==> src/rtl/systolic_array_writeback.sv <==
// Writeback stage of the systolic array: snapshots an accumulator tile, adds per-column bias,
// requantizes (shift, optional ReLU, saturate) and writes the tile row-major into the output RAM.
module systolic_array_writeback #(
  parameter int TILE_DIM   = 2,
  parameter int DATA_WIDTH = 8,
  parameter int ADDR_WIDTH = 16
) (
  input  logic                                      clk,
  input  logic                                      rstn,
  input  logic                                      start,
  input  logic [0:TILE_DIM*TILE_DIM*2*DATA_WIDTH-1] acc_in,
  input  logic [31:0]                               blk_row_idx,
  input  logic [31:0]                               blk_col_idx,
  input  logic [31:0]                               out_stride,
  input  logic [$clog2(2*DATA_WIDTH)-1:0]           shift,
  input  logic                                      relu_en,
  output logic                                      bias_en,
  output logic [ADDR_WIDTH-1:0]                     bias_addr,
  input  logic [DATA_WIDTH-1:0]                     bias_rdata,
  output logic                                      out_we,
  output logic [ADDR_WIDTH-1:0]                     out_addr,
  output logic [DATA_WIDTH-1:0]                     out_wdata,
  output logic                                      busy,
  output logic                                      done
);

  localparam int AW  = 2 * DATA_WIDTH;
  localparam int SW  = AW + 1;
  localparam int NE  = TILE_DIM * TILE_DIM;
  localparam int CW  = $clog2(NE + 1);
  localparam int IW  = (TILE_DIM > 1) ? $clog2(TILE_DIM) : 1;
  localparam int SHW = $clog2(AW);

  localparam logic [1:0] S_IDLE  = 2'd0;
  localparam logic [1:0] S_BIAS  = 2'd1;
  localparam logic [1:0] S_WRITE = 2'd2;
  localparam logic [1:0] S_DONE  = 2'd3;

  localparam logic signed [SW-1:0]  SAT_MAX = SW'((1 << (DATA_WIDTH - 1)) - 1);
  localparam logic signed [SW-1:0]  SAT_MIN = SW'(-(1 << (DATA_WIDTH - 1)));
  localparam logic [DATA_WIDTH-1:0] OUT_MAX = {1'b0, {(DATA_WIDTH-1){1'b1}}};
  localparam logic [DATA_WIDTH-1:0] OUT_MIN = {1'b1, {(DATA_WIDTH-1){1'b0}}};

  logic [1:0]                   state;
  logic [CW-1:0]                cnt;
  logic [IW-1:0]                r_idx;
  logic [IW-1:0]                c_idx;
  logic signed [AW-1:0]         acc_q  [NE];
  logic signed [DATA_WIDTH-1:0] bias_q [TILE_DIM];
  logic [31:0]                  row_q;
  logic [31:0]                  col_q;
  logic [31:0]                  stride_q;
  logic [SHW-1:0]               shift_q;
  logic                         relu_q;

  logic signed [AW-1:0]         acc_e;
  logic signed [DATA_WIDTH-1:0] bias_e;
  logic signed [SW-1:0]         sum;
  logic signed [SW-1:0]         sh;
  logic signed [SW-1:0]         clip;
  logic [DATA_WIDTH-1:0]        elem_data;
  logic [ADDR_WIDTH-1:0]        elem_addr;
  logic [ADDR_WIDTH-1:0]        first_bias_addr;
  logic [ADDR_WIDTH-1:0]        next_bias_addr;

  always_comb begin
    acc_e = '0;
    for (int unsigned r = 0; r < TILE_DIM; r++)
      for (int unsigned c = 0; c < TILE_DIM; c++)
        if (r_idx == IW'(r) && c_idx == IW'(c)) acc_e = acc_q[r*TILE_DIM + c];
    bias_e = '0;
    for (int unsigned c = 0; c < TILE_DIM; c++)
      if (c_idx == IW'(c)) bias_e = bias_q[c];
    // With a single column the last bias word lands on the same edge element 0 is formed.
    if (state == S_BIAS && c_idx == IW'(TILE_DIM - 1)) bias_e = bias_rdata;

    sum  = $signed({acc_e[AW-1], acc_e}) +
           $signed({{(SW-DATA_WIDTH){bias_e[DATA_WIDTH-1]}}, bias_e});
    sh   = sum >>> shift_q;
    clip = (relu_q && sh[SW-1]) ? '0 : sh;
    if (clip > SAT_MAX)      elem_data = OUT_MAX;
    else if (clip < SAT_MIN) elem_data = OUT_MIN;
    else                     elem_data = clip[DATA_WIDTH-1:0];

    elem_addr = ADDR_WIDTH'((row_q * 32'(TILE_DIM) + 32'(r_idx)) * stride_q
                            + col_q * 32'(TILE_DIM) + 32'(c_idx));
    first_bias_addr = ADDR_WIDTH'(blk_col_idx * 32'(TILE_DIM));
    next_bias_addr  = ADDR_WIDTH'(col_q * 32'(TILE_DIM) + 32'(cnt) + 32'd1);
  end

  always_ff @(posedge clk) begin
    if (!rstn) begin
      state     <= S_IDLE;
      cnt       <= '0;
      r_idx     <= '0;
      c_idx     <= '0;
      row_q     <= '0;
      col_q     <= '0;
      stride_q  <= '0;
      shift_q   <= '0;
      relu_q    <= 1'b0;
      for (int unsigned e = 0; e < NE; e++) acc_q[e] <= '0;
      for (int unsigned c = 0; c < TILE_DIM; c++) bias_q[c] <= '0;
      bias_en   <= 1'b0;
      bias_addr <= '0;
      out_we    <= 1'b0;
      out_addr  <= '0;
      out_wdata <= '0;
      busy      <= 1'b0;
      done      <= 1'b0;
    end else begin
      case (state)
        S_IDLE: begin
          if (start) begin
            for (int unsigned e = 0; e < NE; e++) acc_q[e] <= acc_in[e*AW +: AW];
            row_q     <= blk_row_idx;
            col_q     <= blk_col_idx;
            stride_q  <= out_stride;
            shift_q   <= shift;
            relu_q    <= relu_en;
            cnt       <= '0;
            r_idx     <= '0;
            c_idx     <= '0;
            bias_en   <= 1'b1;
            bias_addr <= first_bias_addr;
            busy      <= 1'b1;
            state     <= S_BIAS;
          end
        end
        S_BIAS: begin
          // Data for the request issued at count k arrives while the count is k+1.
          for (int unsigned c = 0; c < TILE_DIM; c++)
            if (cnt == CW'(c + 1)) bias_q[c] <= bias_rdata;
          if (cnt < CW'(TILE_DIM - 1)) begin
            bias_en   <= 1'b1;
            bias_addr <= next_bias_addr;
            cnt       <= cnt + CW'(1);
          end else if (cnt == CW'(TILE_DIM - 1)) begin
            bias_en <= 1'b0;
            cnt     <= cnt + CW'(1);
          end else begin
            out_we    <= 1'b1;
            out_addr  <= elem_addr;
            out_wdata <= elem_data;
            if (c_idx == IW'(TILE_DIM - 1)) begin
              c_idx <= '0;
              r_idx <= r_idx + IW'(1);
            end else begin
              c_idx <= c_idx + IW'(1);
            end
            cnt   <= CW'(1);
            state <= S_WRITE;
          end
        end
        S_WRITE: begin
          if (cnt < CW'(NE)) begin
            out_we    <= 1'b1;
            out_addr  <= elem_addr;
            out_wdata <= elem_data;
            if (c_idx == IW'(TILE_DIM - 1)) begin
              c_idx <= '0;
              r_idx <= r_idx + IW'(1);
            end else begin
              c_idx <= c_idx + IW'(1);
            end
            cnt <= cnt + CW'(1);
          end else begin
            out_we <= 1'b0;
            done   <= 1'b1;
            state  <= S_DONE;
          end
        end
        default: begin
          done  <= 1'b0;
          busy  <= 1'b0;
          state <= S_IDLE;
        end
      endcase
    end
  end

endmodule

==> config.mk <==
export PLATFORM = asap7
export DESIGN_NAME = systolic_array_writeback
export DESIGN_NICKNAME = d
export VERILOG_FILES = /design/src/rtl/systolic_array_writeback.sv
export SDC_FILE = /design/constraint.sdc
export NUM_CORES = 1
export LEC_CHECK = 0
export BUFFER_PORTS_ARGS = -buffer_cell BUFx4_ASAP7_75t_R
export CORE_MARGIN = 1
export CORE_UTILIZATION = 25
export CORNER = TC
export DETAILED_ROUTE_END_ITERATION = 10
export HOLD_SLACK_MARGIN = 12.0
export PLACE_DENSITY = 0.41
export SYNTH_ARGS = -nofsm -noshare
export SYNTH_HDL_FRONTEND = slang
export SYNTH_SLANG_ARGS = --single-unit
==> constraint.sdc <==
# times in ps, capacitances in fF
create_clock -name clk -period 1840 [get_ports clk]
set_input_delay 92 -clock clk [delete_from_list [all_inputs] [get_ports clk]]
set_output_delay 92 -clock clk [all_outputs]
set_load 5 [all_outputs]
Yosys cells after proc, flatten, opt, wreduce, memory -nomap -nowiden

Memory sizes are Yosys's and may differ from the RTL's.
Cells that the tools add are included.

Register bits: 134
Latch bits: 0
Bits in writable memories: 80
Memory bits (read-only): 0
Input bits: 176
Output and inout port bits: 44
Word-level logic and storage cells: 147
Memories kept: 2

Memory list:

| name   | depth | bits a word | rd ports | clocked after memory_dff | wr ports | RTL line | source |
|---|---|---|---|---|---|---|---|
| acc_q  | 4     | 16          | 4        | 0                        | 4        | 48       | `logic signed [AW-1:0] acc_q [NE];` |
| bias_q | 2     | 8           | 2        | 0                        | 2        | 49       | `logic signed [DATA_WIDTH-1:0] bias_q [TILE_DIM];` |

$add $sub $neg: 9
Multiply operators: 1
Div/mod/pow operators: 0
Magnitude comparators: 4
Equality and inequality tests: 11
Shift operators: 1
Mux-type cells: 71
Bitwise logic cells: 10
Reduce and logical (&&, ||, !) cells: 22

Operators by type and width:

| kind                                                 | number |
|---|---|
| 2-to-1 mux 16 bit                                    | 13 |
| 2-to-1 mux 8 bit                                     | 9 |
| one-hot mux 16 bit (2 select lines)                  | 2 |
| adder 32 x 1 -> 32 bit                               | 1 |
| multiplier 32 x 32 -> 16 bit                         | 1 |
| 2-to-1 mux 1 bit                                     | 29 |
| adder 16 x 8 -> 17 bit                               | 1 |
| > comparator 17 x 8 -> 1 bit (second input constant) | 1 |
| < comparator 17 x 8 -> 1 bit (second input constant) | 1 |
| 2-to-1 mux 17 bit                                    | 1 |
| >>> shifter 17 x 4 -> 17 bit                         | 1 |
| adder 16 x 1 -> 16 bit                               | 1 |
| adder 16 x 1 -> 16 bit (second input constant)       | 1 |
| adder 16 bit                                         | 1 |
| adder 16 x 3 -> 16 bit                               | 1 |
| one-hot mux 8 bit (2 select lines)                   | 1 |
| 2-to-1 mux 3 bit                                     | 4 |
| AND reduction 3 bit                                  | 4 |
| != test 2 bit (second input constant)                | 5 |
| one-hot mux 3 bit (3 select lines)                   | 1 |
| 2-to-1 mux 2 bit                                     | 4 |
| one-hot mux 1 bit (2 select lines)                   | 4 |
| AND reduction 4 bit                                  | 2 |
| logical AND 1 bit                                    | 6 |
| other kinds (20)                                     | 34 |

Longest topological paths before layout

Gate-level depths: netlist of the first run.

Word-level depth: 16
Depth in mapped cells: 27
Gate-level depth less buffers: 22

Least setup slack after synthesis of the first run

OpenSTA, ideal clock, no wires.

Kind: flip-flop to flip-flop
Start: register r_idx
End: register out_addr[15]
Library setup time: 17.2 ps
Arrival time: 913.7 ps
Required time: 1822.8 ps
Slack: 909.1 ps
Cell stages (with the launch flop): 25
Cells stage by stage: DFFHQNx1 > BUFx3 > BUFx2 > BUFx2 > BUFx2 > BUFx2 > NOR2x1 > FAx1 > INVx1 > FAx1 > OR3x1 > BUFx2 > FAx1 > AND2x2 > FAx1 > AND2x2 > OR4x1 > AO21x1 > AND4x1 > OR4x1 > OA211x2 > OA22x2 > XNOR2x2 > AO21x1 > AND2x2

Word-level cells in the longest chain between the ends: 7
Elaborated cells between the ends (all ways): 8

Ends and longest elaborated chain:

| item                                    | RTL line | source |
|---|---|---|
| from (decl)                             | 46       | `logic [IW-1:0] r_idx;` |
| from (signal assigned)                  | 147      | `r_idx <= r_idx + IW'(1);` |
| from (signal assigned)                  | 162      | `r_idx <= r_idx + IW'(1);` |
| adder 32 x 1 -> 32 bit (*)              | 85       | `elem_addr = ADDR_WIDTH'((row_q * 32'(TILE_DIM) + 32'(r_idx)) * stride_q` |
| multiplier 32 x 32 -> 16 bit (*)        | 85       |  |
| adder 16 bit (*)                        | 86       | `+ col_q * 32'(TILE_DIM) + 32'(c_idx));` |
| adder 16 x 1 -> 16 bit (*)              | 86       |  |
| 2-to-1 mux 16 bit                       | 138      | `end else if (cnt == CW'(TILE_DIM - 1)) begin` |
| 2-to-1 mux 16 bit                       | 134      | `if (cnt < CW'(TILE_DIM - 1)) begin` |
| one-hot mux 16 bit (2 select lines) (*) | 112      | `case (state)` |
| to (signal assigned)                    | 143      | `out_addr <= elem_addr;` |
| to (signal assigned)                    | 158      | `out_addr <= elem_addr;` |
| to (decl)                               | 21       | `output logic [ADDR_WIDTH-1:0] out_addr,` |

Mark *: on every way between the ends. The rest lies on a longest branch, timed or not. The select of a mux whose other input is x is not followed.
A chain may end at the register's enable or synchronous reset.

Worst setup path in the final report of the first run

Start: register state[0]
End: register out_wdata[6]

Word-level cells in the longest chain between the ends: 13
Elaborated cells between the ends (all ways): 21

Ends and longest elaborated chain:

| item                               | RTL line | source |
|---|---|---|
| from (decl)                        | 44       | `logic [1:0] state;` |
| from (signal assigned)             | 93       | `state <= S_IDLE;` |
| from (signal assigned)             | 127      | `state <= S_BIAS;` |
| from (signal assigned)             | 152      | `state <= S_WRITE;` |
| == test 2 x 1 -> 1 bit             | 75, 112  |  |
| logical AND 1 bit                  | 75       | `if (state == S_BIAS && c_idx == IW'(TILE_DIM - 1)) bias_e = bias_rdata;` |
| 2-to-1 mux 8 bit                   | 75       |  |
| adder 16 x 8 -> 17 bit             | 77       | `sum = $signed({acc_e[AW-1], acc_e}) +` |
| >>> shifter 17 x 4 -> 17 bit       | 79       | `sh = sum >>> shift_q;` |
| logical AND 1 bit                  | 80       | `clip = (relu_q && sh[SW-1]) ? '0 : sh;` |
| 2-to-1 mux 17 bit                  | 80       |  |
| < comparator 17 x 8 -> 1 bit       | 82       | `else if (clip < SAT_MIN) elem_data = OUT_MIN;` |
| 2-to-1 mux 8 bit                   | 82       |  |
| 2-to-1 mux 8 bit                   | 81       | `if (clip > SAT_MAX) elem_data = OUT_MAX;` |
| 2-to-1 mux 8 bit                   | 138      |  |
| 2-to-1 mux 8 bit                   | 134      |  |
| one-hot mux 8 bit (2 select lines) | 112      |  |
| to (signal assigned)               | 144      | `out_wdata <= elem_data;` |
| to (signal assigned)               | 159      | `out_wdata <= elem_data;` |
| to (decl)                          | 22       | `output logic [DATA_WIDTH-1:0] out_wdata,` |

Parallel ways exist; a longest one is shown, timed or not. The select of a mux whose other input is x is not followed.

==> results of run 1 <==
stage by stage:
stage,cell area (µm²),hold slack (ps),utilization,instances
after floorplan,217,56.1,-,1796
after global placement,234,59.1,0.272,2121
after detailed placement,234,59.5,0.272,2121
after CTS,242,35.7,0.282,2153
after global routing,242,37.5,0.282,2153
final,242,42.1,0.282,2153
worst paths after layout:
kind,from,end,depth (start not counted)
hold reg to reg,bias_addr[15],bias_addr[15],1
hold / removal,acc_in[53],acc_q[3][10],2
setup reg to reg,state[0],out_wdata[6],21
setup / recovery,state[0],out_wdata[6],21
critical path: cells and delay by family (launching register included):
family / cells / cell delay [ps]
compound gates: 12 / 488
simple gates: 6 / 240
buf+inv: 2 / 147
fa+ha+maj: 1 / 133
flops: 1 / 111
cell usage in the layout (no fill, tap or decap), types with 7 or more instances in the layout:
master    synthesis  layout
AOI211x1          9       9
BUFx3             5      12
FAx1             95      95
AOI21x1           8       8
OR2x2            96      96
XNOR2x2          81      81
OA211x2         198     198
NOR2x1          143     143
AO22x1            7       7
OR4x1            18      18
OA21x2           50      50
AND4x1           18      18
XOR2x2           35      35
OR3x1            31      31
DFFHQNx1        182     181
OAI21x1          17      17
AND3x1           58      58
AND2x2           64      64
MAJx2            14      14
AO221x1           8       8
NAND2x1         174     174
NAND3x1           9       9
BUFx4             0     169
BUFx16f           0      16
INVx1           209     209
AO21x1           99      99
metal layers:
| layer | global-route usage | vias up |
|---|---|---|
| M1 | - | 5917 |
| M4 | 0.0183 | 101 |
| M5 | 0.0144 | 0 |
| M3 | 0.125 | 580 |
| M7 | 0 | - |
| M6 | 0 | 0 |
| M2 | 0.180 | 8717 |
flip-flops by register name (all words and copies together), names as in the netlist, 2 cells and up:
name / flops
bias_q: 16
acc_q: 64
stride_q: 16
cnt: 3
shift_q: 4
state: 2
out_wdata: 8
row_q: 15
col_q: 15
out_addr: 16
bias_addr: 16
final cells by class:
| class | count | area [µm²] |
|---|---|---|
| clock buffers | 20 | 5.93 |
| repair buffers | 181 | 18.3 |
| multi-input cells | 1274 | 145 |
| flip-flops and latches | 182 | 53.1 |
| clock inverters | 12 | 2.62 |
| fillers | 4096 | 616 |
| well taps | 271 | 7.90 |
| inverters | 213 | 9.37 |
kinds of logic (layout without fill, tap and decap cells):
family | after synthesis | after routing | share of synthesized area
simple gates | 620 | 620 | 0.257
compound gates | 428 | 428 | 0.227
buf+inv | 340 | 426 | 0.0872
flops | 182 | 182 | 0.244
xor+xnor | 117 | 117 | 0.0865
fa+ha+maj | 109 | 109 | 0.0978
where the power goes:
group | internal [mW] | switching [mW]
Combinational | 0.156 | 0.156
Sequential | 0.145 | 0.0250
Clock | 0.0736 | 0.0580
Total | 0.375 | 0.239
==> flow_metrics.py, run 1 <==
metrics = {
    "timing": {
        "slew_viol_final": 0,
        "period_needed_ps": 1141,
        "fin_tns_setup_ps": 0,
        "setup_violations": 0,
        "slew_headroom": 0.235,
        "fmax_ghz": 0.877,
        "setup_slack_ps": 699,
        "rsz0062_at_grt": "false",
        "fin_skew_ps": 12.1,
        "tightest_slew_ps": 245,
        "final-hold-violation-count": 0,
        "post-route-period-util": 0.620,
    },
    "finish": {
        "finalNetCount": 2140,
        "n_antenna_cell": 0,
        "drive_gt1_frac": 0.412,
        "area_growth_pct": 11.6,
    },
    "global_routing": {
        "grt_usage": 0.0689,
        "grt-ovfl-total": 0,
        "grt_pass1_wl_um": 8470,
        "grt_pass1_vias": 14000,
        "grt_max_degree": 74,
    },
    "power_and_ir_drop": {
        "ir_worst_vdd_v": 0.00108,
        "power_density_nw_per_um2": 2530,
        "power.total_uw": 614,
        "leakagePower_nw": 214,
    },
    "synth": {
        "syn_area_um2": 217,
        "yosys-top-cells-area": "DFFHQNx1 (24%), OA211x2 (11%), FAx1 (8.9%)",
        "synth_common_cells": "INVx1 (209), OA211x2 (198), DFFHQNx1 (182)",
        "synth_seq_cells": 182,
        "yosysMostFrequentCell": "INVx1",
        "synth-main-ff-cell": "DFFHQNx1",
        "yosys_warnings": 1,
        "synth_seq_area_share": 0.244,
        "syn_nets": 2067,
        "async_flop_share": 0,
        "synth_area_per_cell_um2": 0.121,
        "syn_inst": 1796,
        "synth_top_cell_area_share": 0.244,
        "ys_types": 40,
        "synth_top_area_cell": "DFFHQNx1",
    },
    "clock_tree": {
        "htree_levels": 4,
        "clk_pin_slew_ps": 18,
        "cts_resized": 0,
        "cts_tree": "built",
        "cts_made_buffers": 17,
        "cts_hold_buffers": 0,
        "cts_setup_buffers": 0,
        "clockRootBuffer": "BUFx8",
        "cts.sinks": 182,
        "clock_latency_ps": 88,
        "cts_max_path_buffers": 2,
    },
    "die": {
        "rows": 108,
        "fp.dieH_um": 31.5,
        "core-area_um2": 858,
        "ios": 220,
        "die_w_um": 31.5,
        "dieArea_um2": 990,
        "start_util": 0.253,
    },
    "job": {
        "max_cap_violations": 0,
    },
    "outcome": {
        "status": "complete, no violations",
    },
    "critical_path": {
        "cp-end-kind": "flip-flop",
        "worstPathMaxFanout": 25,
        "start_kind": "flip-flop",
        "critical_path_class": "flip-flop to flip-flop",
        "slowest_delay_ps": 133,
        "rrSetupSlack_ps": 699,
        "critical_path_arrival_ps": 1219,
        "crit_path_cell_trace": "INVx2 -> AND2x2 -> AOI221x1 -> INVx2 -> AND4x1 -> AO32x1 -> AND3x1 -> AOI21x1 -> OAI21x1 -> OA21x2 -> FAx1 -> NOR2x1 -> AO21x1 -> OR2x2 -> AO32x1 -> OA211x2 -> AND4x1 -> OA222x2 -> AO31x2 -> OA211x2 -> OA21x2",
        "critical_path_required_ps": 1919,
        "slowest_stage": "FAx1",
    },
    "routing": {
        "wl_um": 5690,
        "wl_m2_um": 2720,
        "first_iter_violations": 301,
        "wl_per_cell_um": 2.64,
        "ant_nets": 0,
        "dr.pass1.iters": 4,
        "vias_per_cell": 7.11,
        "wl_m4_um": 336,
        "wl_m3_um": 2510,
        "top_layer": "M5",
        "vias": 15300,
        "drc_errors": 0,
    },
    "placed_design": {
        "place_hpwl_um": 4360,
        "port_buffers": 169,
        "gp_congestion": 0.548,
        "pre_cts_ws_ps": 702,
    },
    "worst_hold_path": {
        "hp-class": "primary input to flip-flop",
    },
}
No activity file was read; power rests on OpenSTA's default activity.
==> run 2: changes to the inputs <==
--- a/config.mk
+++ b/config.mk
@@ -11,7 +11,7 @@
 export CORNER = TC
 export DETAILED_ROUTE_END_ITERATION = 10
 export HOLD_SLACK_MARGIN = 12.0
-export PLACE_DENSITY = 0.41
+export PLACE_DENSITY = 0.42
 export SYNTH_ARGS = -nofsm -noshare
 export SYNTH_HDL_FRONTEND = slang
 export SYNTH_SLANG_ARGS = --single-unit
==> constraint.sdc (replaced) <==
# times in ps, capacitances in fF
create_clock -name clk -period 1008 [get_ports clk]
set_input_delay 50.4 -clock clk [delete_from_list [all_inputs] [get_ports clk]]
set_output_delay 50.4 -clock clk [all_outputs]
set_load 5 [all_outputs]
==> run 2 against run 1 <==
Against the previous run:
- global-route usage is 0.070 points higher
- clock power is 94% higher
- sequential share of layout area is 0.91 points lower
- sequential cell count stayed put
==> flow_metrics.py, run 2 (synthesized netlist as in run 1, its figures left out) <==
metrics = {
    "critical_path": {
        "start_kind": "flip-flop",
        "critical_path_arrival_ps": 967,
        "rr_startpoint": "stride_q[3]",
        "cp-end-kind": "flip-flop",
        "crit_family": "adder cells",
        "slowest_stage": "DFFHQNx1",
        "r2r-end": "out_addr[15]",
        "critical_path_required_ps": 1076,
        "slowest_delay_ps": 113,
        "cpMostUsedCell": "FAx1",
        "crit_path_cell_trace": "NOR2x1 -> FAx1 -> INVx1 -> FAx1 -> FAx1 -> XOR2x2 -> FAx1 -> INVx1 -> FAx1 -> XNOR2x2 -> OR4x1 -> AO21x1 -> AND4x1 -> OR4x1 -> OA211x2 -> OA22x2 -> XNOR2x2 -> AO21x1 -> AND2x2",
        "cp_num_buf_inv": 2,
        "rr_worst_depth": 19,
        "rrSetupSlack_ps": 109,
        "worstPathMaxFanout": 14,
        "critical_path_class": "flip-flop to flip-flop",
    },
    "finish": {
        "utilization": 0.295,
        "finalNetCount": 2281,
        "mostFrequentLayoutCell": "INVx1",
        "area_growth_pct": 16.4,
        "largest_register_ffs": 64,
        "final_area_um2": 253,
        "n_fill_cell": 4091,
        "final_cell_mix": "INVx1 (209), OA211x2 (198), DFFHQNx1 (181)",
        "multiInputGateArea_um2": 145,
        "register_area_um2": 53.1,
        "n_antenna_cell": 0,
        "drive_gt1_frac": 0.453,
        "regMostFlops": "acc_q",
    },
    "timing": {
        "setup_violations": 0,
        "slew_viol_final": 0,
        "post-route-period-util": 0.892,
        "fin_hold_ws_ps": 21.6,
        "tightest_slew_ps": 296,
        "fin_skew_ps": 8.67,
        "fin_tns_setup_ps": 0,
        "slew_headroom": 0.0748,
        "fmax_ghz": 1.11,
        "final-hold-violation-count": 0,
        "period_needed_ps": 899,
        "rsz0062_at_grt": "false",
    },
    "clock_tree": {
        "clk_pin_slew_ps": 16,
        "cts_setup_buffers": 0,
        "clockRootBuffer": "BUFx8",
        "cts_tree": "built",
        "cts_made_buffers": 17,
        "htree_levels": 4,
        "cts.sinks": 182,
        "cts_max_path_buffers": 2,
        "clock_latency_ps": 85,
    },
    "power_and_ir_drop": {
        "power.total_mw": 1.15,
        "ir_worst_vdd_v": 0.00201,
        "power_density_nw_per_um2": 4550,
        "leakagePower_nw": 226,
    },
    "job": {
        "max_cap_violations": 0,
    },
    "routing": {
        "wl_um": 5690,
        "vias_per_cell": 6.99,
        "dr.pass1.iters": 4,
        "vias": 16000,
        "wl_per_cell_um": 2.48,
        "ant_nets": 0,
        "first_iter_violations": 318,
        "drc_errors": 0,
    },
    "die": {
        "rows": 108,
        "dieArea_um2": 990,
        "die_w_um": 31.5,
        "start_util": 0.253,
        "ios": 220,
        "fp.dieH_um": 31.5,
        "core-area_um2": 858,
    },
    "worst_hold_path": {
        "hold_depth": 3,
        "min_to": "acc_q[2][14]",
        "hp-class": "primary input to flip-flop",
        "worst_hold_startpoint": "acc_in[33]",
    },
    "placed_design": {
        "port_buffers": 169,
        "gp_congestion": 0.557,
        "place_hpwl_um": 4380,
        "postPlaceCellArea_um2": 235,
    },
    "global_routing": {
        "grt_max_degree": 142,
        "grt_pass1_vias": 14800,
        "grtUsagem2": 0.184,
        "grt_pass1_wl_um": 8620,
        "grt_util_m4": 0.0176,
        "busiest_layer": "M2",
        "grt_usage": 0.0696,
        "grt-ovfl-total": 0,
        "grt.m3_usage": 0.124,
    },
    "outcome": {
        "status": "complete, no violations",
    },
}
run 2: report_power, final:
| group | internal, mW | leakage [nW] | switching [mW] |
|---|---|---|---|
| registers | 0.265 | 41.1 | 0.0399 |
| logic | 0.295 | 173 | 0.293 |
| clock network | 0.154 | 12.1 | 0.102 |
run 2: how the worst max path moves through the flow:
stage                 from  cells after the start      endpoint
2_1_floorplan        r_idx                     24  out_addr[15]
3_3_place_gp   stride_q[3]                     19  out_addr[15]
3_5_place_dp   stride_q[3]                     19  out_addr[15]
4_1_cts        stride_q[3]                     19  out_addr[15]
5_1_grt        stride_q[3]                     19  out_addr[15]
6_report       stride_q[3]                     19  out_addr[15]
run 2: what timing repair did:
item,4_1_cts,5_1_grt
hold buffers,129,0
resized for setup,0,0
hold endpoints to repair,132,0
run 2: cell type report:
cell class | instances | area share
multi-input combinational | 1274 | 0.574
sequential | 182 | 0.210
timing repair buffer | 322 | 0.115
inverter | 213 | 0.0371
tap | 271 | 0.0313
clock buffer | 25 | 0.0280
clock inverter | 7 | 0.00502
run 2: tightest hold or removal path, stage by stage:
cell and delay (ps):
BUFx2 15, BUFx4 24, OA211x2 30
run 2: per-stage QoR:
step                instances  setup slack, ps
finish                   2294              109
global route             2294             59.1
CTS                      2294              103
detailed placement       2133              101
global placement         2133              108
floorplan                1796             77.1
run 2: metal layers:
layer / routed length (µm) / share of wire
M2: 2740 / 0.48
M3: 2500 / 0.44
M4: 338 / 0.059
M5: 119 / 0.021
M6: 0 / 0
M7: 0 / 0
